## config.mk

```make
export PLATFORM = asap7
export DESIGN_NAME = riscv_dtm_dmi
export DESIGN_NICKNAME = d
export VERILOG_FILES = /design/src/rtl/riscv_dtm_dmi.sv
export SDC_FILE = /design/constraint.sdc
export NUM_CORES = 1
export LEC_CHECK = 0
export BUFFER_PORTS_ARGS = -buffer_cell BUFx4_ASAP7_75t_R
export CORE_MARGIN = 1.5
export CORE_UTILIZATION = 49
export CORNER = BC
export DETAILED_ROUTE_END_ITERATION = 6
export GPL_ROUTABILITY_DRIVEN = 0
export PLACE_DENSITY = 0.76
export SYNTH_ARGS = -nofsm -noshare
export SYNTH_HDL_FRONTEND = slang
export SYNTH_SLANG_ARGS = --single-unit
```

## constraint.sdc

```tcl
# times in ps, capacitances in fF
create_clock -name tck_i -period 500 [get_ports tck_i]
set_input_delay 25 -clock tck_i [delete_from_list [all_inputs] [get_ports tck_i]]
set_output_delay 25 -clock tck_i [all_outputs]
set_load 0.5 [all_outputs]
```

## src/rtl/riscv_dtm_dmi.sv

```systemverilog
// RISC-V JTAG Debug Transport Module: IDCODE/DTMCS/DMI/BYPASS DRs plus a DMI request/response master.
// Optional macro RISCV_DTM_DMI_TIMEOUT_EN adds TIMEOUT_CYCLES and a watchdog on outstanding DMI accesses.
module riscv_dtm_dmi #(
  parameter logic [31:0] IDCODE    = 32'h1DEAD3FF,
  parameter int          IR_WIDTH  = 5,
  parameter int          ABITS     = 7,
  parameter int          IDLE_HINT = 1
`ifdef RISCV_DTM_DMI_TIMEOUT_EN
  ,
  parameter int          TIMEOUT_CYCLES = 255
`endif
) (
  input  logic                tck_i,
  input  logic                ntrst_i,
  input  logic                tdi_i,
  output logic                tdo_o,
  input  logic                capture_dr_i,
  input  logic                shift_dr_i,
  input  logic                update_dr_i,
  input  logic [IR_WIDTH-1:0] ir_i,
  output logic                dmi_req_valid_o,
  input  logic                dmi_req_ready_i,
  output logic [ABITS-1:0]    dmi_req_addr_o,
  output logic [31:0]         dmi_req_data_o,
  output logic [1:0]          dmi_req_op_o,
  input  logic                dmi_resp_valid_i,
  output logic                dmi_resp_ready_o,
  input  logic [31:0]         dmi_resp_data_i,
  input  logic                dmi_resp_err_i
);

  localparam int DMI_W = ABITS + 34;

  localparam logic [IR_WIDTH-1:0] IR_IDCODE = IR_WIDTH'(32'h01);
  localparam logic [IR_WIDTH-1:0] IR_DTMCS  = IR_WIDTH'(32'h10);
  localparam logic [IR_WIDTH-1:0] IR_DMI    = IR_WIDTH'(32'h11);

  localparam logic [5:0] ABITS_FIELD = 6'(ABITS);
  localparam logic [2:0] IDLE_FIELD  = (IDLE_HINT > 7) ? 3'd7 : 3'(IDLE_HINT);

  localparam logic [1:0] S_IDLE = 2'd0;
  localparam logic [1:0] S_REQ  = 2'd1;
  localparam logic [1:0] S_RESP = 2'd2;

  logic [31:0]      idcode_sr;
  logic [31:0]      dtmcs_sr;
  logic [DMI_W-1:0] dmi_sr;
  logic             bypass_sr;

  logic [1:0]       state_reg, state_next;
  logic [1:0]       sticky_err_reg, sticky_err_next;
  logic [ABITS-1:0] last_addr_reg, last_addr_next;
  logic [31:0]      last_data_reg, last_data_next;
  logic [ABITS-1:0] req_addr_reg, req_addr_next;
  logic [31:0]      req_data_reg, req_data_next;
  logic [1:0]       req_op_reg, req_op_next;

  logic sel_idcode, sel_dtmcs, sel_dmi;
  logic dmi_reset, dmi_hard_reset, dmi_start;

  assign sel_idcode = (ir_i == IR_IDCODE);
  assign sel_dtmcs  = (ir_i == IR_DTMCS);
  assign sel_dmi    = (ir_i == IR_DMI);

  assign dmi_hard_reset = update_dr_i && sel_dtmcs && dtmcs_sr[17];
  assign dmi_reset      = update_dr_i && sel_dtmcs && dtmcs_sr[16];
  assign dmi_start      = update_dr_i && sel_dmi && (sticky_err_reg == 2'd0) &&
                          ((dmi_sr[1:0] == 2'd1) || (dmi_sr[1:0] == 2'd2));

  always_comb begin
    tdo_o = bypass_sr;
    if (sel_idcode)     tdo_o = idcode_sr[0];
    else if (sel_dtmcs) tdo_o = dtmcs_sr[0];
    else if (sel_dmi)   tdo_o = dmi_sr[0];
  end

  always_ff @(posedge tck_i or negedge ntrst_i) begin
    if (!ntrst_i) begin
      idcode_sr <= '0;
      dtmcs_sr  <= '0;
      dmi_sr    <= '0;
      bypass_sr <= 1'b0;
    end else begin
      if (capture_dr_i) begin
        if (sel_idcode) idcode_sr <= IDCODE;
        if (sel_dtmcs)  dtmcs_sr  <= {14'b0, 3'b000, IDLE_FIELD, sticky_err_reg, ABITS_FIELD, 4'd1};
        // A capture while busy reports the busy code even though sticky_err only updates next cycle
        if (sel_dmi)    dmi_sr    <= {last_addr_reg, last_data_reg,
                                      (state_reg != S_IDLE) ? 2'd3 : sticky_err_reg};
        if (!sel_idcode && !sel_dtmcs && !sel_dmi) bypass_sr <= 1'b0;
      end else if (shift_dr_i) begin
        if (sel_idcode) idcode_sr <= {tdi_i, idcode_sr[31:1]};
        if (sel_dtmcs)  dtmcs_sr  <= {tdi_i, dtmcs_sr[31:1]};
        if (sel_dmi)    dmi_sr    <= {tdi_i, dmi_sr[DMI_W-1:1]};
        if (!sel_idcode && !sel_dtmcs && !sel_dmi) bypass_sr <= tdi_i;
      end
    end
  end

`ifdef RISCV_DTM_DMI_TIMEOUT_EN
  logic [31:0] timeout_cnt_reg;
  logic        timeout_hit;

  assign timeout_hit = (state_reg != S_IDLE) && (timeout_cnt_reg == 32'(TIMEOUT_CYCLES - 1));

  always_ff @(posedge tck_i or negedge ntrst_i) begin
    if (!ntrst_i)
      timeout_cnt_reg <= '0;
    else if ((state_next != state_reg) || (state_reg == S_IDLE))
      timeout_cnt_reg <= '0;
    else
      timeout_cnt_reg <= timeout_cnt_reg + 32'd1;
  end
`endif

  always_comb begin
    state_next      = state_reg;
    sticky_err_next = sticky_err_reg;
    last_addr_next  = last_addr_reg;
    last_data_next  = last_data_reg;
    req_addr_next   = req_addr_reg;
    req_data_next   = req_data_reg;
    req_op_next     = req_op_reg;

    case (state_reg)
      S_IDLE: begin
        if (dmi_start) begin
          state_next     = S_REQ;
          last_addr_next = dmi_sr[DMI_W-1:34];
          req_addr_next  = dmi_sr[DMI_W-1:34];
          req_data_next  = dmi_sr[33:2];
          req_op_next    = dmi_sr[1:0];
        end
      end
      S_REQ: begin
        if (dmi_req_ready_i) state_next = S_RESP;
      end
      S_RESP: begin
        if (dmi_resp_valid_i) begin
          state_next = S_IDLE;
          if (req_op_reg == 2'd1) last_data_next = dmi_resp_data_i;
          if (dmi_resp_err_i && (sticky_err_next == 2'd0)) sticky_err_next = 2'd2;
        end
      end
      default: state_next = S_IDLE;
    endcase

`ifdef RISCV_DTM_DMI_TIMEOUT_EN
    if (timeout_hit) begin
      state_next = S_IDLE;
      if (sticky_err_next == 2'd0) sticky_err_next = 2'd2;
    end
`endif

    if (capture_dr_i && sel_dmi && (state_reg != S_IDLE) && (sticky_err_next == 2'd0))
      sticky_err_next = 2'd3;

    // Hard reset abandons the access outright, so a response landing this cycle is dropped
    if (dmi_hard_reset) begin
      state_next      = S_IDLE;
      sticky_err_next = 2'd0;
      last_data_next  = last_data_reg;
    end else if (dmi_reset) begin
      sticky_err_next = 2'd0;
    end
  end

  always_ff @(posedge tck_i or negedge ntrst_i) begin
    if (!ntrst_i) begin
      state_reg      <= S_IDLE;
      sticky_err_reg <= 2'd0;
      last_addr_reg  <= '0;
      last_data_reg  <= '0;
      req_addr_reg   <= '0;
      req_data_reg   <= '0;
      req_op_reg     <= 2'd0;
    end else begin
      state_reg      <= state_next;
      sticky_err_reg <= sticky_err_next;
      last_addr_reg  <= last_addr_next;
      last_data_reg  <= last_data_next;
      req_addr_reg   <= req_addr_next;
      req_data_reg   <= req_data_next;
      req_op_reg     <= req_op_next;
    end
  end

  assign dmi_req_valid_o  = (state_reg == S_REQ);
  assign dmi_resp_ready_o = (state_reg == S_RESP);
  assign dmi_req_addr_o   = req_addr_reg;
  assign dmi_req_data_o   = req_data_reg;
  assign dmi_req_op_o     = req_op_reg;

endmodule

```

== Word level (Yosys, flattened, before mapping) ==
Cells that the tools add are included.

* Bits in latches: 0
* RAM bits: 0
* Bits in read-only memories: 0
* Output and inout bits: 44
* Bits in registers: 183
* Memories: 0
* Logic and storage cells: 81
* Bits of input ports: 46

* Bitwise operators: 1
* Shift operators: 0
* Equal/unequal tests: 11
* $add $sub $neg: 0
* Order comparisons: 0
* Muxes and demuxes: 31
* Reduce and logical (&&, ||, !) cells: 28
* Multipliers: 0
* Divide/modulo/power cells: 0

{| class="wikitable"
|+ Operators by type and width
! operator !! count
|-
| $mux W32 || 8
|-
| $mux W41 || 4
|-
| $mux W2 || 11
|-
| $logic_and A1 B1 Y1 || 12
|-
| $eq A5 B5 Y1 const B || 2
|-
| $reduce_and A2 Y1 || 5
|-
| $mux W1 || 7
|-
| $eq A2 B1 Y1 const B || 3
|-
| $logic_not A2 Y1 || 3
|-
| $pmux W2 S3 || 1
|-
| $eq A5 B1 Y1 const B || 1
|-
| $eq A2 B2 Y1 const B || 2
|-
| $reduce_and A4 Y1 || 1
|-
| $reduce_bool A2 Y1 || 2
|-
| $logic_not A1 Y1 || 3
|-
| $ne A3 B1 Y1 const B || 1
|-
| $ne A3 B2 Y1 const B || 1
|-
| $ne A3 B3 Y1 const B || 1
|-
| $reduce_and A3 Y1 || 1
|-
| $logic_or A1 B1 Y1 || 1
|-
| $not A1 Y1 || 1
|}

== Longest topological paths before layout ==
Gate-level depths: netlist of run 1.

* Depth in word-level cells: 10
* Depth in mapped cells: 7

== Worst setup path before layout of run 1 ==
OpenSTA, ideal clock, no wires.

* Path type: reg-to-reg
* From: register state_reg[0]
* To: register req_addr_reg[0], in the netlist dmi_req_addr_o[0]
* Setup time: 14.7 ps
* Required time: 485.3 ps
* Slack: 317.9 ps
* Stages on the path, launching flop included: 6
* Period minus slack after synthesis: 182.1 ps
* Arrival: 167.5 ps
* Path through: DFFASRHQNx1 > AND2x2 > AND3x1 > AND4x1 > BUFx2 > OA21x2

* Word-level cells in the longest chain between the ends: 2

{| class="wikitable"
|+ RTL lines
! what !! RTL line !! source
|-
| start, declared || 50 || <nowiki>logic [1:0] state_reg, state_next;</nowiki>
|-
| start signal, assigned || 178 || <nowiki>state_reg <= state_next;</nowiki>
|-
| $logic_not A2 Y1 || 125 || <nowiki>case (state_reg)</nowiki>
|-
| $reduce_and A2 Y1 (no source line) || n/a ||
|-
| end signal, assigned || 182 || <nowiki>req_addr_reg <= req_addr_next;</nowiki>
|-
| end, declared || 54 || <nowiki>logic [ABITS-1:0] req_addr_reg, req_addr_next;</nowiki>
|}

No other way between the ends.
A chain may end at the register's enable or synchronous reset.

== Worst setup path after layout of run 1 ==
* From: register state_reg[0]
* To: register req_data_reg[18], in the netlist dmi_req_data_o[18]

* Word-level cells in the longest chain between the ends: 2

{| class="wikitable"
|+ RTL lines
! what !! RTL line !! source
|-
| $logic_not A2 Y1 || 125 ||
|-
| $reduce_and A2 Y1 (no source line) || n/a ||
|-
| end signal, assigned || 183 || <nowiki>req_data_reg <= req_data_next;</nowiki>
|-
| end, declared || 55 || <nowiki>logic [31:0] req_data_reg, req_data_next;</nowiki>
|}

No other way between the ends.

==> results of run 1 <==
[how the worst max path moves through the flow]
stage	endpoint	cells after the start	startpoint	slack, ps
after floorplan	dmi_req_addr_o[0]	5	state_reg[0]	318
after CTS	dmi_req_data_o[18]	4	state_reg[1]	228
after detailed placement	state_reg[0]	4	state_reg[0]	232
after global placement	state_reg[0]	5	ir_i[1]	235
after global routing	dmi_req_data_o[18]	4	state_reg[0]	215
final	dmi_req_data_o[18]	4	state_reg[0]	224
[where the power goes]
part	leakage, uW	total (uW)	internal, uW	switching [uW]
clock	0.00466	463	226	236
sequential	0.0214	612	564	48.3
combinational	0.0509	244	121	124
total	0.0770	1320	911	408
[critical path: cells and delay by family, from the launching register on]
family | cells | cell delay [ps]
compound gates | 1 | 36
flops | 1 | 57
simple gates | 3 | 157
[logic make-up (layout without fill, tap and decap cells)]
logic type,after synthesis,in the layout,share of synthesized area (%)
other cells,1,183,0.0356
xor+xnor,1,1,0.131
buf+inv,155,303,7.30
flops,183,183,56.5
compound gates,264,264,22.7
simple gates,182,182,13.3
[cell usage after synthesis (6+ instances only)]
cell / count
DFFASRHQNx1: 183
INVx1: 96
AO21x1: 79
OR3x1: 77
AOI21x1: 63
BUFx2: 47
NAND2x1: 44
OA211x2: 44
OA21x2: 43
OAI21x1: 34
AND3x1: 30
AND2x2: 7
AND4x1: 7
BUFx3: 6
[metrics by stage]
step	instances	total power, uW	area, sq um
final	1232	1320	151
after global routing	1232	1360	151
after CTS	1222	1320	150
after detailed placement	1121	854	139
after global placement	1121	850	139
after floorplan	968	780	131
[layer usage]
metal | GRT usage (%) | part of all wire, %
M4 | 2.31 | 9.2
M3 | 15.9 | 51
M6 | 0 | 0
M2 | 18.2 | 37
M5 | 1.81 | 2.5
M7 | 0 | 0
[layout make-up]
class | instances | area, sq um
clock inverters | 13 | 2.71
clock buffers | 18 | 3.60
well taps | 116 | 3.38
flip-flops and latches | 183 | 69.4
repair buffers | 176 | 15.5
fillers | 1226 | 95.7
tie cells | 183 | 8.00
inverters | 96 | 4.20
multi-input cells | 447 | 44.4
==> impl_metrics.tcl, run 1 <==
set metrics [dict create \
    status "finished clean" \
    post-route-util_pct 61.2 \
    criticalPathCategory "reg -> reg" \
    viasPerCell 6.87 \
    rsz0062_at_grt "false" \
    syn_avg_cell_area_sq_um 0.156 \
    wl_m4_um 213 \
    fin_ws_ps 224 \
    m2Wirelength_um 856 \
    yosys_warnings 1 \
    synth_flop_cell "DFFASRHQNx1" \
    crit_path_end_kind "register" \
    hold_depth 4 \
    regToRegStartpoint "state_reg[0]" \
    critPathRequiredTime_ps 548 \
    worstPathArrival_ps 324 \
    timing.slew.headroom_pct 25.6 \
    layout.nets 1150 \
    cts_tree "built" \
    dp_worst_setup_slack_ps 232 \
    grt_pass1_vias 7567 \
    drc 0 \
    rows 58 \
    period_minus_slack_ps 276 \
    path_cells "AND2x2, AND3x1, AND4x1, OA21x2" \
    synth_top_area_share_pct 56.5 \
    largest_reg_flops 41 \
    layout_common_cells "DFFASRHQNx1 (183), TIEHIx1 (183), INVx1 (96), BUFx4 (90), BUFx2 (80)" \
    drt-total-wl_um 2310 \
    leakage_uw 0.0770 \
    numClockSinks 183 \
    ctsRootBufferMaster "BUFx4" \
    synth_top_cell_by_area "DFFASRHQNx1" \
    setup_viol 0 \
    finalCritPeriodShare_pct 55.2 \
    coreArea_sq_um 247 \
    htree_num_levels 4 \
    synth.distinct_cells 28 \
    finalClockSkew_ps 6.15 \
    dieWidth_um 18.8 \
    worstMarginPinSlew_ps 238 \
    clock_latency_ps 67 \
    ant_nets 0 \
    drt_first_iter_violations 215 \
    slowest_stage "AND4x1" \
    synthCells 786 \
    io_pins 90 \
    holdBufCountCts 70 \
    grt_pass1_wl_um 3760 \
    r2r_slack_ps 224 \
    async_reset_ff_share_pct 100 \
    synth_area_sq_um 123 \
    ys_ff_latch 183 \
    overflow 0 \
    largest_register "dmi_sr" \
    r2r_end "dmi_req_data_o[18]" \
    power_density_nw_per_um2 8720 \
    vdd_ir_drop_max_mv 3.59 \
    grt_usage_pct 7.80 \
    start_util_pct 49.7 \
    finalSetupTns_ps 0 \
    slew_viol_final 0 \
    hold_path_class "in -> reg" \
    cts_buffers 17 \
    cts_setup_buffers 0 \
    die_area_sq_um 355 \
    clkTransAtPathRegs_ps 15 \
    worstHoldEndpoint "last_data_reg[26]" \
    wl_m3_um 1180 \
    antenna_cells_inserted 0 \
    min_from "dmi_resp_data_i[26]" \
    io_buffers 89 \
    wl_per_cell_um 1.87 \
    synthTopCellsByArea "DFFASRHQNx1 (56%), AOI21x1 (6.0%), AO21x1 (5.6%)" \
    r2r_cells 4 \
    fmax_mhz 3630 \
    hpwlAfterDp_um 1500 \
    cts_buffer_depth 2 \
    start_kind "register" \
    cpPeakStageDelay_ps 115 \
    area_growth_pct 23.1 \
    cts_resized 0 \
    grt_max_degree 94 \
    cap_violations 0 \
    vias 8462 \
    timing_hold_violations_final 0 \
    dr.pass1.iters 4 \
    fp.dieH_um 18.8 \
    whs_ps 2.71 \
    drive_gt1_share_pct 27.4 \
    path_max_fanout 42 \
    synth_seq_area_share_pct 56.5 \
]
No activity file was read; power rests on OpenSTA's default activity.
==> run 2: changes to the inputs <==
ABC_AREA = 1   (was default)
PLACE_DENSITY = 0.75   (was 0.76)
clock period = 280 ps   (was 500 ps; I/O delays follow)
==> impl_metrics.tcl, run 2 <==
set metrics [dict create \
    clkTransAtPathRegs_ps 13 \
    setup_viol 0 \
    synth_area_sq_um 149 \
    wl_per_cell_um 1.73 \
    criticalPathCategory "reg -> reg" \
    worstPathArrival_ps 288 \
    cts_buffers 17 \
    multi_input_area_sq_um 66.4 \
    cp_top_family "buffers and inverters" \
    layout.nets 1459 \
    cts_setup_buffers 0 \
    wl_m3_um 1400 \
    grt_usage_pct 8.15 \
    power_density_nw_per_um2 15200 \
    ant_nets 0 \
    overflow 0 \
    synth_top_area_share_pct 46.6 \
    slew_viol_final 0 \
    drt_first_iter_violations 302 \
    path_cells "INVx1, AND3x1, NAND2x1, AOI21x1, BUFx6f, NAND2x1, BUFx2, NAND2x1, BUFx2" \
    dr.pass1.iters 5 \
    yosys_warnings 1 \
    cpPeakStageDelay_ps 54 \
    grt_pass1_wl_um 4470 \
    synthCells 1038 \
    yosysMostFrequentCell "NAND2x1" \
    finalClockSkew_ps 4.05 \
    post-route-util_pct 60.4 \
    io_pins 90 \
    synth_flop_cell "DFFASRHQNx1" \
    fp.dieH_um 20.4 \
    grt_pass1_vias 9260 \
    holdBufCountCts 123 \
    finalCritPeriodShare_pct 85.1 \
    timing_hold_violations_final 0 \
    ys_ff_latch 183 \
    synthTopCellsByArea "DFFASRHQNx1 (47%), NAND2x1 (12%), NAND3x1 (9.3%)" \
    fmax_mhz 4200 \
    async_reset_ff_share_pct 100 \
    hold_path_class "in -> async" \
    area_growth_pct 21.8 \
    largest_reg_flops 41 \
    vias 9828 \
    worstMarginPinSlew_ps 184 \
    finalSetupTns_ps 0 \
    critPathRequiredTime_ps 330 \
    power_frac_seq_pct 43.0 \
    pwr-share-comb_pct 27.2 \
    slowest_stage "DFFASRHQNx1" \
    fillers 1544 \
    syn_avg_cell_area_sq_um 0.143 \
    numClockSinks 183 \
    viasPerCell 6.33 \
    timing.slew.headroom_pct 42.5 \
    crit_buf_inv 4 \
    grt_max_degree 75 \
    start_util_pct 49.6 \
    die_area_sq_um 417 \
    clock_latency_ps 64 \
    path_max_fanout 20 \
    path_common_cell "NAND2x1" \
    rows 64 \
    hpwlAfterDp_um 1780 \
    ctsRootBufferMaster "BUFx4" \
    final_common_cell "NAND2x1" \
    cts_resized 0 \
    cts_tree "built" \
    m2Wirelength_um 995 \
    largest_register "dmi_sr" \
    synth_seq_area_share_pct 46.6 \
    layout_common_cells "NAND2x1 (200), DFFASRHQNx1 (183), TIEHIx1 (183), INVx1 (155), BUFx2 (127)" \
    io_buffers 89 \
    coreArea_sq_um 300 \
    drive_gt1_share_pct 20.5 \
    synth.distinct_cells 27 \
    power_switching_share_pct 35.3 \
    register_area_sq_um 69.4 \
    synth_top_cell_by_area "DFFASRHQNx1" \
    cts_buffer_depth 2 \
    ys_top_cells_by_count "NAND2x1 (200), DFFASRHQNx1 (183), INVx1 (155)" \
    drc 0 \
    status "finished clean" \
    period_minus_slack_ps 238 \
    pwr-share-clk_pct 29.8 \
    p_sw_uw 975 \
    p_int_uw 1790 \
    drt-total-wl_um 2690 \
    cap_violations 0 \
    crit_path_end_kind "register" \
    htree_num_levels 4 \
    dieWidth_um 20.4 \
    rsz0062_at_grt "false" \
    start_kind "register" \
    wl_m4_um 236 \
    leakage_uw 0.0908 \
    vdd_ir_drop_max_mv 5.95 \
    antenna_cells_inserted 0 \
]
-- run 2: worst reg2reg max path: stages, from the launching register on --
cell and delay (ps):
DFFASRHQNx1 54, INVx1 17, AND3x1 26, NAND2x1 10
AOI21x1 30, BUFx6f 30, NAND2x1 21, BUFx2 15
NAND2x1 7, BUFx2 13
-- run 2: cell families after synthesis --
logic type	count (synthesis)	synth area share, %
simple gates	417	29.3
other cells	1	0.0294
compound gates	211	15.0
flops	183	46.6
buf+inv	225	9.00
xor+xnor	1	0.108
-- run 2: per-layer routing --
layer / up-vias / global-route usage (%) / part of all wire, %
M7: - / 0 / 0
M6: 0 / 0 / 0
M5: 0 / 1.83 / 2.4
M4: 67 / 2.21 / 8.8
M3: 472 / 17.0 / 52
M2: 5517 / 18.7 / 37
M1: 3772 / - / -
-- run 2: per-stage QoR --
step	cell area [sq um]	std cells	hold WS (ps)	total power (uW)	setup WS, ps
final	181	1553	1.32	2760	41.7
after global routing	181	1553	0.160	2850	34.7
after CTS	181	1549	0.337	2770	45.8
after detailed placement	167	1395	24.1	1930	62.5
after global placement	167	1395	25.0	1920	64.4
after floorplan	157	1220	-2.90	1760	99.6
-- run 2: area by class of cell --
class	count	area share [%]
inverter	159	3.88
clock buffer	20	2.21
tap	128	2.06
multi-input combinational	629	36.6
tie	183	4.41
timing repair buffer	240	11.8
sequential	183	38.3
clock inverter	11	0.796
-- run 2: final timing paths --
check | from | end | slack [ps] | depth (start not counted)
max | state_reg[1] | last_data_reg[18] | 42 | 9
min | ntrst_i | dmi_sr[5] | 1 | 5
max reg2reg | state_reg[1] | last_data_reg[18] | 42 | 9
min reg2reg | idcode_sr[18] | idcode_sr[18] | 38 | 1
max in group asynchronous | ntrst_i | dmi_sr[25] | 215 | 5
min in group tck_i | dmi_resp_data_i[29] | last_data_reg[29] | 3 | 6
-- run 2: power groups by stage --
stage                     sequential, uW  combinational [uW]  clock [uW]
after floorplan                     1180                 582           0
after global placement              1200                 716           0
after detailed placement            1200                 723           0
after CTS                           1190                 753         833
after global routing                1200                 791         860
final                               1190                 751         823
==> run 3: changes to the inputs <==
GPL_TIMING_DRIVEN = 0   (was default)
==> impl_metrics.tcl, run 3 (synthesis results as in run 2) <==
set metrics [dict create \
    overflow 0 \
    drc 0 \
    rows 64 \
    grt_pass1_vias 9318 \
    setup_viol 0 \
    cts_setup_buffers 0 \
    ctsRootBufferMaster "BUFx4" \
    drive_gt1_share_pct 22.7 \
    layout_common_cells "NAND2x1 (200), DFFASRHQNx1 (183), TIEHIx1 (183), BUFx2 (163), INVx1 (155)" \
    cts_buffer_depth 2 \
    wl_m3_um 1390 \
    fp.dieH_um 20.4 \
    crit_path_end_kind "register" \
    criticalPathCategory "reg -> reg" \
    period_minus_slack_ps 239 \
    r2r_end "last_data_reg[3]" \
    slew_viol_final 0 \
    regToRegStartpoint "state_reg[1]" \
    worstPathArrival_ps 290 \
    wl_per_cell_um 1.74 \
    path_max_fanout 10 \
    fillers 1566 \
    hold_path_class "in -> reg" \
    power_density_nw_per_um2 14900 \
    dr.pass1.iters 4 \
    leakage_uw 0.0943 \
    post-route-util_pct 61.6 \
    grt_pass1_wl_um 4610 \
    fin_area_sq_um 185 \
    drt_first_iter_violations 192 \
    r2r_slack_ps 41 \
    cap_violations 0 \
    multi_input_area_sq_um 66.1 \
    drt-total-wl_um 2780 \
    m2Wirelength_um 1080 \
    viasPerCell 6.20 \
    io_pins 90 \
    largest_register "dmi_sr" \
    coreArea_sq_um 300 \
    timing.slew.headroom_pct 31.1 \
    timing_hold_violations_final 0 \
    critPathRequiredTime_ps 330 \
    placedInstanceArea_sq_um 170 \
    finalCritPeriodShare_pct 85.4 \
    cts_tree "built" \
    rsz0062_at_grt "false" \
    worstMarginPinSlew_ps 221 \
    holdBufCountCts 119 \
    worstHoldEndpoint "last_data_reg[13]" \
    clkTransAtPathRegs_ps 15 \
    r2r_cells 9 \
    final_common_cell "NAND2x1" \
    grt_max_degree 66 \
    hpwlAfterDp_um 1980 \
    start_util_pct 49.6 \
    largest_reg_flops 41 \
    grt_usage_pct 8.50 \
    clock_latency_ps 65 \
    dieWidth_um 20.4 \
    io_buffers 88 \
    finalSetupTns_ps 0 \
    ant_nets 0 \
    antenna_cells_inserted 0 \
    die_area_sq_um 417 \
    vias 9906 \
    wl_m4_um 236 \
    slowest_stage "DFFASRHQNx1" \
    layout.nets 1502 \
    numClockSinks 183 \
    status "finished clean" \
    area_growth_pct 24.2 \
    path_cells "INVx1, AND3x1, NAND2x1, AOI21x1, BUFx2, NAND2x1, BUFx2, NAND2x1, BUFx2" \
    cts_buffers 17 \
    cpPeakStageDelay_ps 55 \
    register_area_sq_um 69.4 \
    fmax_mhz 4180 \
    start_kind "register" \
    hold_depth 6 \
    htree_num_levels 4 \
    cts_resized 0 \
    vdd_ir_drop_max_mv 5.23 \
    crit_start "state_reg[1]" \
    finalClockSkew_ps 4.72 \
    min_from "dmi_resp_data_i[13]" \
]
==> run 3: area by class of cell <==
type	instances	area share [%]
clock buffers	21	2.18
inverters	159	3.81
clock inverters	11	0.788
flip-flops and latches	183	37.5
repair buffers	217	10.2
tie cells	183	4.33
multi-input cells	629	35.7
plain buffers	66	3.44
well taps	128	2.02
==> run 3: per-layer routing <==
metal,track usage (%),part of all wire (%)
M2,20.4,39
M3,17.1,50
M4,2.11,8.5
M5,2.00,2.6
M6,0,0
M7,0,0
==> run 3: how the worst max path moves through the flow <==
stage                                   end  slack (ps)
after detailed placement  last_data_reg[10]          65
final                      last_data_reg[3]          41
after global placement    last_data_reg[10]          67
after CTS                  last_data_reg[3]          44
after global routing       last_data_reg[3]          34
after floorplan           last_data_reg[10]         100
==> run 3: per-stage QoR <==
stage / instances / hold WS [ps] / setup slack, ps / power, uW
3_3_place_gp: 1436 / 34.1 / 67.4 / 1920
5_1_grt: 1597 / -0.342 / 33.7 / 2850
4_1_cts: 1589 / 0.0193 / 44.0 / 2770
2_1_floorplan: 1220 / -2.90 / 99.6 / 1760
3_5_place_dp: 1438 / 34.4 / 65.3 / 1930
6_report: 1597 / 1.75 / 40.9 / 2760
==> run 3: report_power, final <==
part           switching (uW)  total (uW)  internal [uW]  leakage [uW]
Combinational             423         767            344        0.0695
Sequential                157        1180           1020        0.0202
Clock                     392         817            425       0.00459
Total                     973        2760           1790        0.0943
==> run 3: worst max-delay path: cells and delay by family (launching register included) <==
| family | cells | cell delay, ps |
|---|---|---|
| buf+inv | 4 | 84 |
| flops | 1 | 55 |
| simple gates | 4 | 51 |
| compound gates | 1 | 30 |
